===== src/rtl/ex_ctrl_pkg.sv =====
// Shared types and constants for the execute-stage sequencing controller.
// Used by ex_seq_ctrl (optional EX_PERF_CNT_EN counters live in the top).
package ex_ctrl_pkg;

    localparam int FUNCT_W = 3;
    localparam int STATE_W = 3;
    localparam int NUM_FUNCT = 1 << FUNCT_W;

    localparam logic [NUM_FUNCT-1:0] TWO_OP_MASK_DEF = 8'b0000_1111;

    typedef enum logic [STATE_W-1:0] {
        IDLE   = 3'd0,
        LOAD   = 3'd1,
        EXEC   = 3'd2,
        DONE   = 3'd3,
        BRANCH = 3'd4
    } state_e;

    // Instruction fields captured on the accept edge.
    typedef struct packed {
        logic [FUNCT_W-1:0] funct;
        logic               j;
        logic               jc;
        logic               neq;
        logic               ina;
    } instr_t;

    function automatic logic needs_ac_in_load(input logic [NUM_FUNCT-1:0] mask,
                                              input logic [FUNCT_W-1:0]   funct);
        return mask[funct];
    endfunction

endpackage


===== src/rtl/ex_branch_eval.sv =====
// Branch resolution: unconditional jump, or conditional jump whose polarity
// (neq) is compared against the registered zero flag.
module ex_branch_eval (
    input  logic j_i,
    input  logic jc_i,
    input  logic neq_i,
    input  logic zero_flag_i,
    output logic taken_o
);

    assign taken_o = j_i | (jc_i & (zero_flag_i ^ neq_i));

endmodule


===== src/rtl/ex_seq_ctrl.sv =====
// Execute-stage sequencing FSM: acIn load, ALU fire, result handshake, branch.
// Define EX_PERF_CNT_EN to add saturating stall/branch performance counters.
module ex_seq_ctrl
    import ex_ctrl_pkg::*;
#(
    parameter logic [NUM_FUNCT-1:0] TWO_OP_MASK = TWO_OP_MASK_DEF
) (
    input  logic               clock,
    input  logic               reset,
    input  logic               valid_in,
    input  logic [FUNCT_W-1:0] funct,
    input  logic               j_in,
    input  logic               jc_in,
    input  logic               neq_in,
    input  logic               ina_in,
    input  logic               zero_flag,
    input  logic               mem_ready,
    output logic               stall,
    output logic               ac_in_load,
    output logic               mux_sel,
    output logic [FUNCT_W-1:0] alu_op,
    output logic               ac_out_load,
    output logic               valid_out,
    output logic               take_branch,
    output logic               flush,
    output logic               busy
`ifdef EX_PERF_CNT_EN
    ,
    output logic [15:0]        stall_cycles,
    output logic [7:0]         branch_taken_cnt
`endif
);

    state_e state_q, state_d;
    instr_t instr_q, instr_d;
    logic   taken;

    ex_branch_eval u_branch_eval (
        .j_i        (instr_q.j),
        .jc_i       (instr_q.jc),
        .neq_i      (instr_q.neq),
        .zero_flag_i(zero_flag),
        .taken_o    (taken)
    );

    // NOTE: non-blocking assignments keep every register updating from pre-edge values.
    always_ff @(posedge clock) begin
        if (!reset) begin
            state_q <= IDLE;
            instr_q <= '0;
        end else begin
            state_q <= state_d;
            instr_q <= instr_d;
        end
    end

    // NOTE: every output gets a default first, so no path leaves a latch behind.
    always_comb begin
        state_d     = state_q;
        instr_d     = instr_q;
        ac_in_load  = 1'b0;
        mux_sel     = 1'b0;
        alu_op      = '0;
        ac_out_load = 1'b0;
        valid_out   = 1'b0;
        take_branch = 1'b0;
        flush       = 1'b0;

        unique case (state_q)
            IDLE: begin
                if (valid_in) begin
                    instr_d = '{funct: funct, j: j_in, jc: jc_in, neq: neq_in, ina: ina_in};
                    if (j_in || jc_in) begin
                        state_d = BRANCH;
                    end else if (needs_ac_in_load(TWO_OP_MASK, funct)) begin
                        state_d = LOAD;
                    end else begin
                        state_d = EXEC;
                    end
                end
            end
            LOAD: begin
                ac_in_load = 1'b1;
                mux_sel    = instr_q.ina;
                state_d    = EXEC;
            end
            EXEC: begin
                alu_op      = instr_q.funct;
                ac_out_load = 1'b1;
                state_d     = DONE;
            end
            DONE: begin
                alu_op    = instr_q.funct;
                valid_out = 1'b1;
                if (mem_ready) begin
                    state_d = IDLE;
                end
            end
            BRANCH: begin
                take_branch = taken;
                flush       = taken;
                state_d     = IDLE;
            end
            default: state_d = IDLE;
        endcase
    end

    assign busy  = (state_q != IDLE);
    assign stall = busy;

`ifdef EX_PERF_CNT_EN
    logic [15:0] stall_cycles_q;
    logic [7:0]  branch_taken_cnt_q;

    always_ff @(posedge clock) begin
        if (!reset) begin
            stall_cycles_q     <= '0;
            branch_taken_cnt_q <= '0;
        end else begin
            if (stall && (stall_cycles_q != '1)) begin
                stall_cycles_q <= stall_cycles_q + 16'd1;
            end
            if (take_branch && (branch_taken_cnt_q != '1)) begin
                branch_taken_cnt_q <= branch_taken_cnt_q + 8'd1;
            end
        end
    end

    assign stall_cycles     = stall_cycles_q;
    assign branch_taken_cnt = branch_taken_cnt_q;
`endif

endmodule


===== config.mk =====
export PLATFORM = ihp-sg13g2
export DESIGN_NAME = ex_seq_ctrl
export DESIGN_NICKNAME = d
export VERILOG_FILES = /design/src/rtl/ex_ctrl_pkg.sv /design/src/rtl/ex_branch_eval.sv /design/src/rtl/ex_seq_ctrl.sv
export SDC_FILE = /design/constraint.sdc
export NUM_CORES = 1
export LEC_CHECK = 0
export BUFFER_PORTS_ARGS = -buffer_cell sg13g2_buf_2
export CORE_AREA = 25 25 88 91
export DETAILED_ROUTE_END_ITERATION = 12
export DIE_AREA = 0 0 113 116
export PLACE_DENSITY = 0.55
export REMOVE_ABC_BUFFERS = 1
export SLEW_MARGIN = 10
export SYNTH_ARGS = -nofsm -noshare
export SYNTH_HDL_FRONTEND = slang
export SYNTH_SLANG_ARGS = --single-unit

===== constraint.sdc =====
create_clock -name clock -period 1.02 [get_ports clock]
set_clock_uncertainty 0.1 [all_clocks]
set_input_delay 0.051 -clock clock [delete_from_list [all_inputs] [get_ports clock]]
set_output_delay 0.051 -clock clock [all_outputs]
set_load 0.01 [all_outputs]

==> key figures <==
Status
  – Status: finished, final reports clean

Clocking
  – CTS Root Cell: buf_2
  – H-Tree Level Count: 1
  – Clock buffer count from CTS: 3
  – Max Root-Sink Buffers: 2
  – Worst skew pair latency: 0.16 ns
  – TritonCTS clock tree: built
  – Clock sink total: 10
  – Clk pin slew, worst setup/hold paths: 0.06 ns
  – Post-CTS setup buffers: 0

Finish
  – Fin cells: 110
  – P&R area growth vs syn: 48.81%
  – Post-layout util: between 30% and 40%
  – Filler cell count: 271
  – Share of layout cells above drive strength 1: 34.55%
  – Fin area: 1477 µm²
  – Inserted Diodes: 0
  – Final net count: about 120

Floorplanning
  – # IOs: 23
  – Die outline width: about 110 µm
  – Core area: 4010 µm²
  – Initial core utilization: 24.75%
  – Die ar.: 13110 µm²
  – Row count: 17
  – Die height: 116 µm
  – Tapcells: 0

Global routing
  – Number of global-route vias before repair: 655
  – GR Overflow Total: 0
  – First-pass GRT wire length: between 4 and 5 mm
  – Initial antenna violation count: 0
  – Pin count of the biggest net entering global routing: 9
  – Total track usage: 2.873%

Synth
  – Mapped Cells: 66
  – Cell area after synthesis: just under 1000 µm²
  – Yosys warns: 1
  – Synth Register Bits: 10
  – Largest cells by area after synthesis: dfrbpq_1, a21oi_1, nand3_1
  – Netlist cell types: 20
  – Most used DFF post-synth: dfrbpq_1
  – Syn avg cell area: 15.04 µm²
  – Area fraction of the dominant cell type after synthesis: 49.36%
  – Post-synth top cells: dfrbpq_1, a21oi_1, nand3_1, o21ai_1, and2_1
  – Most used standard cell by instance count after synthesis: dfrbpq_1
  – Sequential fraction of the synthesis area: 49.36%
  – Synth area leader: dfrbpq_1

Timing
  – Slew HR: 93.08%
  – Final Max Slew Viols: 0
  – RSZ-0062 raised after global routing: false
  – Tmin final: 0.9444 ns
  – Worst setup margin: 0.07559 ns
  – Endpoints failing setup: 0
  – Setup TNS: 0 ns
  – Max-fanout violation count: 0
  – Hold_ws: between 0.005 and 0.006 ns
  – Tcrit/Tclk final: 92.59%
  – Fmax: 1059 MHz
  – Final Hold Viols: 0
  – Slew @ Worst Pin: 0.1735 ns

Worst hold path
  – Hold Crit Class: in2reg
  – Hold Crit Depth: 3

Pwr
  – Clock Power Share: 14.0%
  – Peak VDD IR: 0.004251 V
  – Reg power frac: 60.1%
  – Leakage: 165.2 nW
  – P_sw: 0.2382 mW
  – Comb power frac: 25.9%
  – Final total power: 1.006 mW
  – Switching share of power: 23.68%
  – Pwr dens: approximately 700 nW/µm²
  – Internal cell power: 0.7673 mW

Routing
  – Post-DR wirelength/cell: 22.87 µm
  – 1st-iter DRT viols: 34
  – Metal3 Wirelength: 1.374 mm
  – Vias: 575
  – Drt pass-1 iters: 2
  – # DRC: 0
  – Wire length on Metal2: between 1 and 1.5 mm
  – Metal4 WL: around 6 µm
  – DRT Wirelength: approximately 2.5 mm
  – Highest routed layer: Metal4
  – Vias/cell: between 5 and 6
  – Post-detailed-route count of antenna-violating nets: 0

Setup path
  – Critical Path End Type: output pin
  – WS Path Type: reg2out
  – CP startpoint kind: flop
  – Reg2Reg Depth: 4
  – WP data required: 0.87 ns
  – WP data arrival: around 0.8 ns
  – Crit-path max FO: 5

Placement
  – RD Place Congestion: 0.5109
  – Setup slack after placement: approximately 0.075 ns
  – Placed Cells: 100
  – Post-detail-place hpwl: about 2.0 mm
  – Placement Cell Area: approximately 1300 µm²
  – Port buffer count: 22

Job
  – Maxcap violations: 0
per-layer routing:
layer / GRT usage (%) / vias to the layer above
Metal4: 0 / 0
Metal2: 6.013 / 256
Metal1: - / 315
Metal5: 0 / -
Metal3: 5.487 / 4
cell usage in the layout, fill, tap and decap left out:
cell type and count:
dlygate4sd3_1 8, inv_4 1, tiehi 10, inv_1 5, nor2b_2 1, o21ai_1 9
a22oi_1 1, nor2_1 2, nor4_1 1, nand3b_1 1, nand4_1 1, a21oi_1 8
xor2_1 1, nand2b_1 1, buf_2 27, nand3_1 9, dfrbpq_1 7, or2_1 1
nor3_2 3, dfrbpq_2 3, buf_4 2, buf_1 1, and2_1 6, a21oi_2 1
cell families after synthesis:
logic type / synth area share (%)
DFF: 49.36
xor gates and xnor gates: 1.463
and+or+nand+nor: 24.86
AOI/OAI and AO/OA: 17.55
buffers and inverters: 6.033
other: 0.7313
power by group through the flow:
| stage | clock network, mW | logic, mW | registers [mW] |
|---|---|---|---|
| 2_1_floorplan | 0 | 0.120 | 0.608 |
| 3_3_place_gp | 0 | 0.228 | 0.608 |
| 3_5_place_dp | 0 | 0.229 | 0.609 |
| 4_1_cts | 0.143 | 0.254 | 0.600 |
| 5_1_grt | 0.157 | 0.291 | 0.607 |
| 6_report | 0.141 | 0.260 | 0.605 |
cell type report:
type | count | area [µm²] | share of cell area, %
Tie cell | 10 | 72.58 | 4.914
Multi-Input combinational cell | 46 | 459.0 | 31.08
Inverter | 6 | 38.10 | 2.580
Timing Repair Buffer | 35 | 384.7 | 26.04
Sequential cell | 10 | 495.3 | 33.54
Clock buffer | 3 | 27.22 | 1.843
registers in the layout (all words and copies together), names as in the netlist:
| register | count |
|---|---|
| instr_q | 7 |
| state_q | 3 |
critical path: stages (launching register included):
cell and delay [ns]:
dfrbpq_2 0.20, buf_2 0.09, inv_1 0.05, nor3_2 0.11, and2_1 0.11, buf_2 0.08
path summary, 6_finish.rpt:
check | from | to | slack, ns
worst max-delay path | state_q[0] | mux_sel | 0.08
worst min-delay path | valid_in | instr_q[4] | 0.006
worst max register to register | state_q[1] | instr_q[5] | 0.08
worst min register to register | instr_q[6] | instr_q[6] | 0.22
timing repair:
action,CTS,global route
hold buffers,8,0
gates resized for setup,3,8
endpoints found under the hold margin,9,0
pin swaps,0,2
endpoints found under the setup margin,7,12
No activity file was read; power rests on OpenSTA's default activity.
